[src/rtl/uart_pkg.sv]
// Shared types and frame constants for the FIFO-fed 8N1 UART transmitter.
package uart_pkg;

    localparam int FRAME_BITS = 10;
    localparam int DATA_BITS  = 8;

    typedef enum logic [2:0] {
        ST_IDLE,
        ST_FETCH,
        ST_LOAD,
        ST_START,
        ST_DATA,
        ST_STOP
    } uart_state_t;

endpackage

[src/rtl/baud_gen.sv]
// Bit-period counter: counts 0..CLKS_PER_BIT-1 and pulses TICK on the terminal count.
module baud_gen #(
    parameter int CLKS_PER_BIT = 434
) (
    input  logic CLK,
    input  logic RESET_N,
    input  logic CLR,
    output logic TICK
);

    localparam int CNT_W = $clog2(CLKS_PER_BIT);
    localparam logic [CNT_W-1:0] TERMINAL = CNT_W'(CLKS_PER_BIT - 1);

    logic [CNT_W-1:0] cnt_reg;
    logic [CNT_W-1:0] cnt_next;

    // CLR restarts the period so every state entry gets a full bit time
    always_comb begin
        TICK     = (cnt_reg == TERMINAL);
        cnt_next = (CLR || TICK) ? '0 : cnt_reg + 1'b1;
    end

    always_ff @(posedge CLK) begin
        if (!RESET_N) begin
            cnt_reg <= '0;
        end else begin
            cnt_reg <= cnt_next;
        end
    end

endmodule

[src/rtl/fifo_uart_tx.sv]
// 8N1 serial transmitter that pops bytes from an upstream FIFO_32_8 and sends them LSB first.
module fifo_uart_tx
    import uart_pkg::*;
#(
    parameter int CLKS_PER_BIT = 434
) (
    input  logic       CLK,
    input  logic       RESET_N,
    input  logic       ENABLE,
    input  logic [7:0] FIFO_DATA,
    input  logic       FIFO_EMPTY_N,
    output logic       FIFO_READ,
    output logic       TX,
    output logic       BUSY,
    output logic       FRAME_DONE
);

    localparam int BIT_CNT_W = $clog2(DATA_BITS);
    localparam logic [BIT_CNT_W-1:0] LAST_BIT = BIT_CNT_W'(DATA_BITS - 1);

    uart_state_t          state_reg;
    uart_state_t          state_next;
    logic [DATA_BITS-1:0] shift_reg;
    logic [DATA_BITS-1:0] shift_next;
    logic [BIT_CNT_W-1:0] bit_cnt_reg;
    logic [BIT_CNT_W-1:0] bit_cnt_next;
    logic                 tx_reg;
    logic                 tx_next;
    logic                 tick;
    logic                 baud_clr;

    baud_gen #(
        .CLKS_PER_BIT(CLKS_PER_BIT)
    ) u_baud_gen (
        .CLK    (CLK),
        .RESET_N(RESET_N),
        .CLR    (baud_clr),
        .TICK   (tick)
    );

    always_comb begin
        state_next   = state_reg;
        shift_next   = shift_reg;
        bit_cnt_next = bit_cnt_reg;

        case (state_reg)
            ST_IDLE: begin
                if (ENABLE && FIFO_EMPTY_N) begin
                    state_next = ST_FETCH;
                end
            end
            ST_FETCH: begin
                // Never pop an empty FIFO; fall back to IDLE instead
                state_next = FIFO_EMPTY_N ? ST_LOAD : ST_IDLE;
            end
            ST_LOAD: begin
                shift_next = FIFO_DATA;
                state_next = ST_START;
            end
            ST_START: begin
                if (tick) begin
                    bit_cnt_next = '0;
                    state_next   = ST_DATA;
                end
            end
            ST_DATA: begin
                if (tick) begin
                    shift_next = shift_reg >> 1;
                    if (bit_cnt_reg == LAST_BIT) begin
                        state_next = ST_STOP;
                    end else begin
                        bit_cnt_next = bit_cnt_reg + 1'b1;
                    end
                end
            end
            ST_STOP: begin
                if (tick) begin
                    state_next = (ENABLE && FIFO_EMPTY_N) ? ST_FETCH : ST_IDLE;
                end
            end
            default: begin
                state_next = ST_IDLE;
            end
        endcase

        baud_clr = (state_next != state_reg);

        // Line level is computed for the upcoming state so TX comes straight from a flop
        case (state_next)
            ST_START: tx_next = 1'b0;
            ST_DATA:  tx_next = shift_next[0];
            default:  tx_next = 1'b1;
        endcase
    end

    always_ff @(posedge CLK) begin
        if (!RESET_N) begin
            state_reg   <= ST_IDLE;
            shift_reg   <= '0;
            bit_cnt_reg <= '0;
            tx_reg      <= 1'b1;
        end else begin
            state_reg   <= state_next;
            shift_reg   <= shift_next;
            bit_cnt_reg <= bit_cnt_next;
            tx_reg      <= tx_next;
        end
    end

    assign TX         = tx_reg;
    assign FIFO_READ  = (state_reg == ST_FETCH) && FIFO_EMPTY_N;
    assign BUSY       = (state_reg != ST_IDLE);
    assign FRAME_DONE = (state_reg == ST_STOP) && tick;

endmodule

[config.mk]
export PLATFORM = ihp-sg13g2
export DESIGN_NAME = fifo_uart_tx
export DESIGN_NICKNAME = d
export VERILOG_FILES = /design/src/rtl/uart_pkg.sv /design/src/rtl/baud_gen.sv /design/src/rtl/fifo_uart_tx.sv
export SDC_FILE = /design/constraint.sdc
export NUM_CORES = 1
export LEC_CHECK = 0
export ABC_AREA = 0
export CORE_ASPECT_RATIO = 0.9
export CORE_MARGIN = 22
export CORE_UTILIZATION = 40
export DETAILED_ROUTE_END_ITERATION = 8
export DONT_BUFFER_PORTS = 1
export GPL_ROUTABILITY_DRIVEN = 0
export SYNTH_ARGS = -nofsm -noshare
export SYNTH_HDL_FRONTEND = slang
export SYNTH_SLANG_ARGS = --single-unit
[constraint.sdc]
create_clock -name CLK -period 2.44 [get_ports CLK]
set_input_delay 0.122 -clock CLK [delete_from_list [all_inputs] [get_ports CLK]]
set_output_delay 0.122 -clock CLK [all_outputs]
set_load 0.01 [all_outputs]
# Word level (Yosys, flattened, before mapping)
# Cells that the tools add are included.
# classes
reduce_logical,11
n_eq_ne,13
n_bitwise,1
mux,15
addsub,2
# ops
operator,n
3-bit 2-to-1 mux,8
3-bit case mux with 6 select lines,1
8-bit case mux with 2 select lines,1
3-bit equality test (second input constant),4
9-bit by 1-bit adder with 9-bit output (second input constant),1
3-bit by 2-bit equality test with 1-bit output (second input constant),3
9-bit equality test (second input constant),1
8-bit 2-to-1 mux,1
2-bit inequality test (second input constant),3
3-bit case mux with 2 select lines,1
4-bit AND reduction,1
2-bit nonzero test,2
3-bit by 1-bit adder with 3-bit output (second input constant),1
3-bit by 1-bit equality test with 1-bit output (second input constant),1
1-bit logical AND,3
3-bit logical NOT,1
3-bit inequality test,1
3-bit nonzero test,1
2-bit 2-to-1 mux,1
1-bit case mux with 2 select lines,1
2-bit AND reduction,1
2-bit OR reduction,1
1-bit logical OR,1
1-bit 2-to-1 mux,1
1-bit inverter,1
# word_totals
input_bits,12
output_inout_bits,4
ff_bits,24
word_cells,48

# Logic depth before layout (Yosys ltp)
# Gate-level depths: netlist of run 1.
# logic_depth
word_depth,7
ltp_mapped,7
ltp_nobuf,6

# Cells and area by module
# Synthesis of run 1 repeated with hierarchy kept, for this count alone.
# unflattened
cells_unflattened,146
hier_area_um2,2427.3
# modules_own_cells
module,cells_each,seq_area_each_um2,n_inst,area_each_um2
fifo_uart_tx,98,734.8,1,1565.4
baud_gen,48,440.9,1,861.8

# Worst setup path before layout of run 1
# OpenSTA, ideal clock, no wires.
# synth_timing
path_type,register -> register
startpoint,register u_baud_gen.cnt_reg[2]
endpoint,"register tx_reg, in the netlist TX"
n_path_buf,1
t_required_ns,2.309
t_arrival_ns,1.086
setup_ns,0.131
synth_period_minus_slack_ns,1.217
stages_incl_launch_ff,8
path_slack_ns,1.223
path_cell_list,dfrbpq_1 -> nor2_2 -> nand4_1 -> buf_4 -> nor3_2 -> nor2_2 -> a221oi_1 -> a22oi_1
# synth_between
elab_chain_len,5
word_cells_on_any_way,10
classes_between,3 x eq/ne; 7 x mux
# synth_lines
item,line,rtl
"start, declared",baud_gen.sv:14,logic [CNT_W-1:0] cnt_reg;
"start signal, assigned",baud_gen.sv:27,cnt_reg <= cnt_next;
9-bit equality test (*),baud_gen.sv:19,TICK = (cnt_reg == TERMINAL);
3-bit 2-to-1 mux (on tied branches),"fifo_uart_tx.sv:77, fifo_uart_tx.sv:61, fifo_uart_tx.sv:67",
3-bit case mux with 6 select lines,fifo_uart_tx.sv:46,case (state_reg)
3-bit equality test / 3-bit by 2-bit equality test with 1-bit output (equally long branches),fifo_uart_tx.sv:89,case (state_next)
1-bit case mux with 2 select lines (*),fifo_uart_tx.sv:89,
"end signal, assigned",fifo_uart_tx.sv:106,tx_reg <= tx_next;
"end, declared",fifo_uart_tx.sv:27,logic tx_reg;
# Every way passes the cells marked *; elsewhere a longest branch is shown, timed or not. The select of a mux whose other input is x is not followed.
# A chain may end at the register's enable or synchronous reset.

# Worst setup path in the final report of run 1
# Ends and elaborated chain as after synthesis.

==> run metrics, run 1 <==
max incr delay on CP=approximately 0.36 ns; relative contribution of the clock network to total power=between 20% and 30%; run status=complete, no violations; Starting Density=around two fifths; Final Max Tran Viols=0; RSZ-0062 raised after global routing=false; endpoints failing hold=0; GR Overflow Total=0; Well-Tap Cells=0; net total in the final layout=200; Clk pin slew, worst setup/hold paths=about 0.05 ns; number of instances resized during post-cts repair=0; number of buffers added on ports=0; worst-case clock skew=roughly 0.0062 ns; num rows=19; WL/cell=approximately 21 µm; max-cap violations=0; minimum hold slack=around 0.0044 ns; Worst Setup End Kind=flip-flop; share of final-layout standard cells stronger than drive strength 1=approximately 6.5%; starting DRC count in detailed routing=32; arrival time at the worst endpoint=approximately 1.7 ns; series of cell instances along the critical path=nor2_2 -> nand4_1 -> nor3_1 -> mux2_1 -> and3_1 -> a22oi_1; number of top-level design ports=16; H-tree levels=2; Comb power frac=under 10%; number of max-fanout violations in the final report=0; Max Fclk=~630 MHz; number of instances in the synthesized netlist=roughly 160; via count of the first global-routing pass=between 1,000 and 1,500; latest clock arrival within the worst-skew pair=between 0.15 and 0.2 ns; largest net degree at the start of global routing=9; Max rail drop VDD=2.83 mV; Int Pwr=around 0.00063 W; count of antenna-violating nets left after detailed routing=0; Metal3 wire length=approximately 1.7 mm; count of fill cells added during filler insertion=about 380; min Tclk post-route=1.58 ns; number of remaining DRC errors=0; Die Height=roughly 120 µm; crit path max fanout=7; final number of setup-violating endpoints=0; GRT Util Overall=about 3.8%; Final period util=64.7%; Sw Ratio=between 10% and 20%; final setup TNS=0 ns; master of the slowest instance on the critical path=sg13g2_nand4_1; average cell area after synthesis=15.7 µm²; Diodes inserted=0; Metal2 Wirelength=about 2.1 mm; power dissipated by switching net loads=0.000115 W; TritonRoute pass-1 iters=4; clock tree root buffer cell=sg13g2_buf_4; synthesis warning total=1; Total Routed Length=around 3.9 mm; Largest register FFs=9; sinks on the clock net=24; area grow syn2layout=9.82%; Die Span X=between 100 and 150 µm; path type of the worst min-delay path=input port to flip-flop; number of buffers added for setup after CTS=0; startpoint type of the worst setup path=flip-flop; detailed placement HPWL=3.13 mm; Slew HR=84.6%; required time of the critical path=~2.5 ns; die area=about 15,000 µm²; wire length of the first global-routing pass=approximately 6.4 mm; transition time at the pin with the least slew margin=~0.39 ns; register bit total from synthesis=24; total length of routed Metal4 wires=roughly 150 µm; TritonCTS clock tree=built; maximum number of buffers from clock root to sink=2; post-synth design cell area=approximately 2500 µm²; share of the yosys chip area belonging to registers=47.9%; placeable core region=5890 µm²; path type of the worst setup path=flip-flop to flip-flop; post-detailed-route via-to-cell ratio=roughly 6.0; initial antenna violation count=0; unique cell type count in the Yosys netlist=31; number of clock buffers inserted by TritonCTS=5; Vias=about 1,100; total power per unit cell area=about 280 nW/µm²; sequential cell fraction of total power=73.2%; leakage power total=~200 nW
## cell type report
class                           instances  area, µm²  area share (%)
Sequential cell                        24       1180            43.6
Multi-Input combinational cell        119       1160            43.2
Tie cell                               24        174            6.46
Clock buffer                            5       72.6            2.69
Timing Repair Buffer                    6       61.7            2.29
Inverter                                8       49.0            1.82
## worst paths after layout
kind | startpoint | to | slack, ns | depth (start not counted)
min reg2reg | shift_reg[5] | shift_reg[5] | 0.30 | 2
max reg2reg | u_baud_gen.cnt_reg[2] | TX | 0.86 | 6
min | RESET_N | TX | 0.004 | 1
max | u_baud_gen.cnt_reg[2] | TX | 0.86 | 6
## cell families (layout without fill, tap and decap cells)
logic type,after synthesis,in the layout,synth area share (%)
AOI/OAI and AO/OA,32,32,13.5
xor gates and xnor gates,8,8,4.73
buffers and inverters,12,19,4.43
DFF,24,24,47.9
muxes,1,1,0.739
other,1,24,0.295
and+or+nand+nor,78,78,28.4
## repair_timing
| item | CTS | global route |
|---|---|---|
| hold buffers | 0 | 2 |
| endpoints found under the setup margin | 0 | 0 |
| hold endpoints to repair | 0 | 1 |
## cells in the mapped netlist, drive strengths merged
library cell | n | area [µm²]
a21o | 1 | 12.7
a21oi | 12 | 109
a221oi | 4 | 58.1
a22oi | 9 | 97.6
and2 | 12 | 109
and3 | 2 | 25.4
buf | 4 | 59.9
dfrbpq | 24 | 1180
inv | 8 | 49.0
mux2 | 1 | 18.1
nand2 | 18 | 134
nand2b | 3 | 27.2
nand3 | 7 | 63.5
nand3b | 2 | 25.4
nand4 | 5 | 54.4
nor2 | 16 | 123
nor2b | 6 | 58.1
nor3 | 5 | 52.6
o21ai | 6 | 54.4
or2 | 1 | 10.9
or4 | 1 | 14.5
tiehi | 1 | 7.26
xnor2 | 6 | 87.1
xor2 | 2 | 29.0
## routing by layer
metal / global-route usage [%] / part of all wire [%] / vias up
Metal4: 0.189 / 3.8 / 0
Metal2: 9.57 / 54 / 493
Metal5: 0 / 0 / -
Metal3: 5.99 / 42 / 32
Metal1: - / - / 597
## layout by cell type (no fill, tap or decap), drive strengths merged, types with 2 or more instances in the layout
cell type | Yosys | final
xor2 | 2 | 2
nand2 | 18 | 18
buf | 4 | 9
nand3b | 2 | 2
nand3 | 7 | 7
inv | 8 | 8
nand2b | 3 | 3
nor3 | 5 | 5
a22oi | 9 | 9
xnor2 | 6 | 6
a221oi | 4 | 4
dfrbpq | 24 | 24
tiehi | 1 | 24
nand4 | 5 | 5
nor2 | 16 | 16
and3 | 2 | 2
nor2b | 6 | 6
o21ai | 6 | 6
a21oi | 12 | 12
dlygate4sd3 | 0 | 2
and2 | 12 | 12
## power by group through the flow
| stage | Sequential (W) | Clock [W] | Combinational [W] |
|---|---|---|---|
| floorplan | 0.000552 | 0 | 0.0000353 |
| global placement | 0.000553 | 0 | 0.0000377 |
| detailed placement | 0.000553 | 0 | 0.0000388 |
| CTS | 0.000546 | 0.000165 | 0.0000390 |
| global route | 0.000547 | 0.000174 | 0.0000474 |
| finish | 0.000546 | 0.000159 | 0.0000417 |
## per-stage QoR
stage | setup slack [ns] | power (W) | utilization [%] | std cells | cell area [µm²]
2_1_floorplan | 1.22 | 0.000587 | - | 179 | 2620
3_5_place_dp | 0.917 | 0.000592 | 44.0 | 179 | 2590
3_3_place_gp | 1.01 | 0.000591 | 44.0 | 179 | 2590
5_1_grt | 0.769 | 0.000768 | 45.8 | 186 | 2700
6_report | 0.860 | 0.000746 | 45.8 | 186 | 2700
4_1_cts | 0.895 | 0.000750 | 45.2 | 184 | 2670
## critical path: cells and delay by family (launching register included)
kind | cells | cell delay [ns]
AND/OR/NAND/NOR | 4 | 0.89
multiplexers | 1 | 0.24
flip-flops | 1 | 0.23
AO/OA/AOI/OAI | 1 | 0.09
Power figures use the tool's default switching activity.
==> run 2, diff against run 1 <==
Clock period 2.44 ns to 1.5 ns, I/O delays scaled along.
==> run metrics, run 2 (synthesis gave the netlist of run 1 again) <==
run status=complete, no violations; total length of routed Metal4 wires=19 µm (-87%); Die Height=118 µm (unchanged); TritonRoute pass-1 iters=4 (unchanged); placeable core region=5890 µm² (unchanged); WL/cell=20.5 µm (-2.9%); Diodes inserted=0 (unchanged); max-cap violations=0 (unchanged); number of clock buffers inserted by TritonCTS=5 (unchanged); number of top-level design ports=16 (unchanged); Well-Tap Cells=0 (unchanged); final number of setup-violating endpoints=0 (unchanged); wire length of the first global-routing pass=6.50 mm (+1.7%); Clk pin slew, worst setup/hold paths=0.05 ns (about the same); Vias=1,102 (-1.8%); required time of the critical path=1.56 ns (-0.95 ns); clock tree root buffer cell=sg13g2_buf_4; number of non-filler instances in the completed layout=189 (+1.6%); latest clock arrival within the worst-skew pair=0.19 ns (about the same); share of final-layout standard cells stronger than drive strength 1=6.88% (+0.43 points); detailed placement HPWL=3.02 mm (-3.5%); sinks on the clock net=24 (unchanged); TritonCTS clock tree=built; count of fill cells added during filler insertion=364 (-4.0%); worst-case clock skew=0.00339 ns (-0.00283 ns); Metal3 wire length=1.61 mm (-3.4%); arrival time at the worst endpoint=1.42 ns (-0.23 ns); startpoint type of the worst setup path=flip-flop; largest net degree at the start of global routing=9 (unchanged); most used cells in the layout excluding fill and tap cells=sg13g2_dfrbpq_1 (24), sg13g2_tiehi (24), sg13g2_nand2_1 (17), sg13g2_nor2_1 (14); area taken by multi-input logic gates=1160 µm² (unchanged); Die Span X=127 µm (unchanged); GRT Util Overall=3.84% (+0.014 points); die area=15,000 µm² (unchanged); leakage power total=206 nW (+1.4%); Final period util=90.5% (+26 points); starting DRC count in detailed routing=43 (+34%); number of cells after detailed placement=183 (+2.2%); maximum number of buffers from clock root to sink=2 (unchanged); Metal2 Wirelength=2.24 mm (+6.4%); min Tclk post-route=1.36 ns (-0.222 ns); path type of the worst min-delay path=input port to flip-flop; H-tree levels=2 (unchanged); num rows=19 (unchanged); utilization of the core after routing=46.0% (+0.25 points); post-detailed-route via-to-cell ratio=5.83 (-3.3%); Slew HR=89.2% (+4.6 points); Starting Density=41.7% (unchanged); Total Routed Length=3.87 mm (-1.4%); number of buffers added on ports=0 (unchanged); Max rail drop VDD=2.52 mV (-11%); GR Overflow Total=0 (unchanged); final standard cell area without fillers=2710 µm² (+0.54%); minimum hold slack=0.0407 ns (+0.0362 ns); via count of the first global-routing pass=1,138 (-0.70%); Largest register FFs=9 (unchanged); Worst Setup End Kind=flip-flop; combined flip-flop and latch cell area=1180 µm² (unchanged); RSZ-0062 raised after global routing=false; initial antenna violation count=0 (unchanged); Final Max Tran Viols=0 (unchanged); Max Fclk=736 MHz (+16%); net total in the final layout=203 (+1.5%); count of antenna-violating nets left after detailed routing=0 (unchanged); crit path max fanout=7 (unchanged); placed standard-cell area=2620 µm² (+1.1%); area grow syn2layout=10.4%; final setup TNS=0 ns (unchanged); topmost layer with routed signal wires=Metal4; path type of the worst setup path=flip-flop to flip-flop; transition time at the pin with the least slew margin=0.271 ns (-0.115 ns); total power per unit cell area=446 nW/µm² (+61%); number of max-fanout violations in the final report=0 (unchanged); number of remaining DRC errors=0 (unchanged); endpoints failing hold=0 (unchanged)
## run 2: cell count changes in the layout (fill, tap and decap cells not counted), sizes merged
cell,previous run,this run
buf,9,13
dlygate4sd3,2,1
## run 2: where the power goes
group          internal (W)   total, W  switching [W]
combinational     0.0000240  0.0000647      0.0000406
clock              0.000123   0.000254       0.000131
sequential         0.000879   0.000890      0.0000108
total               0.00103    0.00121       0.000183
## run 2: path summary, 6_finish.rpt
path                            to                   from  slack (ns)  depth (start not counted)
max          u_baud_gen.cnt_reg[6]  u_baud_gen.cnt_reg[2]        0.14                          7
min                   shift_reg[4]           FIFO_DATA[4]        0.04                          2
max reg2reg  u_baud_gen.cnt_reg[6]  u_baud_gen.cnt_reg[2]        0.14                          7
min reg2reg           shift_reg[2]           shift_reg[2]        0.31                          2
## run 2: area by class of cell
type / count / area share, %
clock buffers: 5 / 2.68
inverters: 8 / 1.81
repair buffers: 9 / 2.81
tie cells: 24 / 6.42
multi-input cells: 119 / 42.9
flip-flops and latches: 24 / 43.3
## run 2: critical path, cell delays in order (launching register included)
cell             delay [ns]
sg13g2_dfrbpq_1        0.23
sg13g2_nor2_2          0.10
sg13g2_nand4_1         0.13
sg13g2_buf_2           0.13
sg13g2_a221oi_1        0.24
sg13g2_nand3b_1        0.14
sg13g2_xnor2_1         0.15
sg13g2_nor3_1          0.11
## run 2: metal layers
metal | global-route usage (%) | vias to the layer above
Metal5 | 0 | -
Metal4 | 0 | 0
Metal3 | 6.06 | 8
Metal2 | 9.73 | 489
Metal1 | - | 605
## run 2: what timing repair did
action / in CTS / in global routing
hold buffers: 1 / 0
setup buffers: 0 / 0
setup endpoints to repair: 0 / 2
endpoints found under the hold margin: 4 / 0
resized for setup: 0 / 1
## run 2: through the flow
stage          worst slack (ns)  power, W
2_1_floorplan             0.283  0.000955
5_1_grt                  0.0133   0.00125
6_report                  0.142   0.00121
3_5_place_dp              0.127  0.000963
3_3_place_gp              0.146  0.000961
4_1_cts                   0.110   0.00121
==> run 3, diff against run 2 <==
Settings changed: ABC_AREA 0 to 1.
Clock period 1.5 ns to 1.65 ns, I/O delays scaled along.
==> run metrics, run 3 <==
run status=complete, no violations; RSZ-0062 raised after global routing=false; Final Max Tran Viols=0 (unchanged); Die Span X=125 µm (-1.1%); TritonRoute pass-1 iters=4 (unchanged); H-tree levels=2 (unchanged); Max rail drop VDD=1.59 mV (-37%); Largest register FFs=9 (unchanged); Commonest cells post-synth=sg13g2_dfrbpq_1 (24), sg13g2_nor2_1 (17), sg13g2_nand2_1 (15), sg13g2_inv_1 (13); Starting Density=41.0% (-0.70 points); largest family of logic cells by synthesized area=simple AND/OR/NAND/NOR gates; Max Fclk=710 MHz (-3.5%); GRT Util Overall=3.59% (-0.24 points); Metal3 wire length=1.57 mm (-2.7%); number of non-filler instances in the completed layout=182 (-3.7%); min Tclk post-route=1.41 ns (+0.0494 ns); unique cell type count in the Yosys netlist=24 (-23%); depth of the most critical reg-to-reg path=12 (+5); Synth area leaders=sg13g2_dfrbpq_1 (50%), sg13g2_nor2b_2 (5.9%), sg13g2_nor2_1 (5.2%), sg13g2_nand2_1 (4.6%), sg13g2_nor2b_1 (4.2%); synthesis warning total=1 (unchanged); endpoint of the worst register-to-register path=u_baud_gen.cnt_reg[6]; path type of the worst setup path=flip-flop to flip-flop; max incr delay on CP=0.22 ns (-0.02 ns); Slew HR=86.0% (-3.2 points); number of remaining DRC errors=0 (unchanged); wire length of the first global-routing pass=5.84 mm (-10%); number of instances in the synthesized netlist=153 (-1.9%); number of buffers added on ports=0 (unchanged); via count of the first global-routing pass=1,013 (-11%); WL/cell=19.7 µm (-3.9%); Clk pin slew, worst setup/hold paths=0.04 ns (about the same); most frequent cell on the critical path=sg13g2_nor2b_2; transition time at the pin with the least slew margin=0.351 ns (+0.0804 ns); Buffers & Inverters on Critical Path=2 (+1); share of the yosys chip area belonging to registers=49.5% (+1.7 points); most used standard cell by instance count after synthesis=sg13g2_dfrbpq_1; most used cells in the layout excluding fill and tap cells=sg13g2_dfrbpq_1 (24), sg13g2_tiehi (24), sg13g2_nor2_1 (17), sg13g2_nand2_1 (15), sg13g2_inv_1 (13); total length of routed Metal4 wires=78 µm (+310%); worst-case clock skew=0.00223 ns (-0.00116 ns); final number of setup-violating endpoints=0 (unchanged); register-to-register path setup slack=0.24 ns (+0.10 ns); number of cells after detailed placement=176 (-3.8%); Final period util=85.3% (-5.2 points); Worst Setup End Kind=flip-flop; crit path max fanout=8 (+1); average cell area after synthesis=15.5 µm² (-1.5%); series of cell instances along the critical path=inv_4 -> nand3_1 -> nor2b_2 -> nand2_2 -> nand2b_1 -> nand2_1 -> nor2b_2 -> nand2_2 -> nand2_1 -> nand3_1 -> buf_1 -> nor2b_2; startpoint of the most critical hold path=FIFO_DATA[7]; simple-gate share of the synthesized area=33.2% (+4.7 points); post-synth design cell area=2370 µm² (-3.4%); arrival time at the worst endpoint=1.47 ns (+0.05 ns); num rows=19 (unchanged); die area=14,700 µm² (-2.2%); number of cells on the worst hold path=2 (unchanged); portion of netlist area occupied by mux cells=0% (-0.74 points); count of antenna-violating nets left after detailed routing=0 (unchanged); cell family with the largest share of critical-path delay=simple AND/OR/NAND/NOR gates; share of the synthesized netlist area taken by xor and xnor gates=3.67% (-1.1 points); number of max-fanout violations in the final report=0 (unchanged); leading register cell type out of synthesis=sg13g2_dfrbpq_1; path type of the worst min-delay path=input port to flip-flop; sinks on the clock net=24 (unchanged); starting DRC count in detailed routing=69 (+60%); count of fill cells added during filler insertion=355 (-2.5%); Well-Tap Cells=0 (unchanged); leakage power total=206 nW (about the same); number of instances resized during post-cts repair=0 (unchanged); total power per unit cell area=424 nW/µm² (-5.0%); largest net degree at the start of global routing=9 (unchanged); latest clock arrival within the worst-skew pair=0.19 ns (about the same); maximum number of buffers from clock root to sink=2 (unchanged); GR Overflow Total=0 (unchanged); max-cap violations=0 (unchanged); clock tree root buffer cell=sg13g2_buf_4; Metal2 Wirelength=1.93 mm (-14%); Die Height=117 µm (-1.1%); final setup TNS=0 ns (unchanged); net total in the final layout=196 (-3.4%); Diodes inserted=0 (unchanged); endpoints failing hold=0 (unchanged); Hold Crit Endpoint=shift_reg[7]; share of final-layout standard cells stronger than drive strength 1=17.0% (+10 points); Vias=997 (-9.5%); startpoint type of the worst setup path=flip-flop; top-area cell type share of the netlist area=49.5% (+1.7 points); post-detailed-route via-to-cell ratio=5.48 (-6.0%); number of clock buffers inserted by TritonCTS=5 (unchanged); Total Routed Length=3.58 mm (-7.5%); fraction of the mapped netlist area in compound gates=8.02% (-5.5 points); number of top-level design ports=16 (unchanged); master of the slowest instance on the critical path=sg13g2_dfrbpq_1; register bit total from synthesis=24 (unchanged); detailed placement HPWL=2.92 mm (-3.2%); area grow syn2layout=10.5% (about the same); placeable core region=5790 µm² (-1.8%); TritonCTS clock tree=built; r2r startpoint=u_baud_gen.cnt_reg[6]; number of buffers added for setup after CTS=0 (unchanged); initial antenna violation count=0 (unchanged); cell taking the most area after synthesis=sg13g2_dfrbpq_1; required time of the critical path=1.71 ns (+0.15 ns)
-- run 3: cell count changes after synthesis, sizes merged, moves of 3 or more --
cell,previous run,this run
o21ai,6,2
nand2,18,22
a22oi,9,2
nor2b,6,22
nor2,16,21
nand4,5,2
a21oi,12,7
inv,8,17
and2,12,0
-- run 3: cell type report --
cell class,instances,area [µm²],share of cell area (%)
flip-flops and latches,24,1180,44.8
multi-input cells,109,1070,40.6
tie cells,24,174,6.64
inverters,17,103,3.94
clock buffers,5,72.6,2.77
repair buffers,3,30.8,1.18
-- run 3: worst max-delay path by stage --
stage,slack (ns),to,cells after the start,startpoint
2_1_floorplan,0.56,u_baud_gen.cnt_reg[0],12,u_baud_gen.cnt_reg[6]
3_3_place_gp,0.28,u_baud_gen.cnt_reg[6],12,u_baud_gen.cnt_reg[6]
3_5_place_dp,0.25,u_baud_gen.cnt_reg[6],12,u_baud_gen.cnt_reg[6]
4_1_cts,0.23,u_baud_gen.cnt_reg[6],12,u_baud_gen.cnt_reg[6]
5_1_grt,0.1,u_baud_gen.cnt_reg[6],11,u_baud_gen.cnt_reg[2]
6_report,0.24,u_baud_gen.cnt_reg[6],12,u_baud_gen.cnt_reg[6]
-- run 3: logic make-up (layout without fill, tap and decap cells) --
group | after synthesis | count (layout)
XOR/XNOR | 6 | 6
buffers and inverters | 19 | 25
other | 1 | 24
AND/OR/NAND/NOR | 86 | 86
AO/OA/AOI/OAI | 17 | 17
flip-flops | 24 | 24
-- run 3: where the power goes --
group / switching, W / total [W] / internal (W)
Clock: 0.000120 / 0.000232 / 0.000112
Sequential: 0.00000860 / 0.000811 / 0.000802
Combinational: 0.0000391 / 0.0000678 / 0.0000287
Total: 0.000168 / 0.00111 / 0.000943
-- run 3: worst register-to-register path: cells and delay by family, from the launching register on --
| kind | cells | stage delay, ns |
|---|---|---|
| and+or+nand+nor | 10 | 0.82 |
| DFF | 1 | 0.22 |
| buffers and inverters | 2 | 0.25 |
-- run 3: timing repair --
action	in CTS	in global routing
endpoints found under the setup margin	0	0
endpoints found under the hold margin	1	0
hold buffers	1	0
-- run 3: per-stage QoR --
stage | utilization, % | instance area [µm²] | hold slack, ns | power (W) | worst slack (ns)
detailed placement | 43.7 | 2530 | 0.151 | 0.000887 | 0.251
finish | 45.3 | 2620 | 0.0281 | 0.00111 | 0.242
CTS | 45.3 | 2620 | 0.0205 | 0.00112 | 0.231
global placement | 43.7 | 2530 | 0.153 | 0.000885 | 0.281
floorplan | - | 2540 | 0.148 | 0.000877 | 0.558
global route | 45.3 | 2620 | 0.0219 | 0.00115 | 0.0964
-- run 3: routing by layer --
metal	global-route usage, %	vias to the layer above	part of all wire (%)
Metal2	8.84	419	54
Metal3	5.88	21	44
Metal4	0	0	2.2
Metal1	-	557	-
Metal5	0	-	0
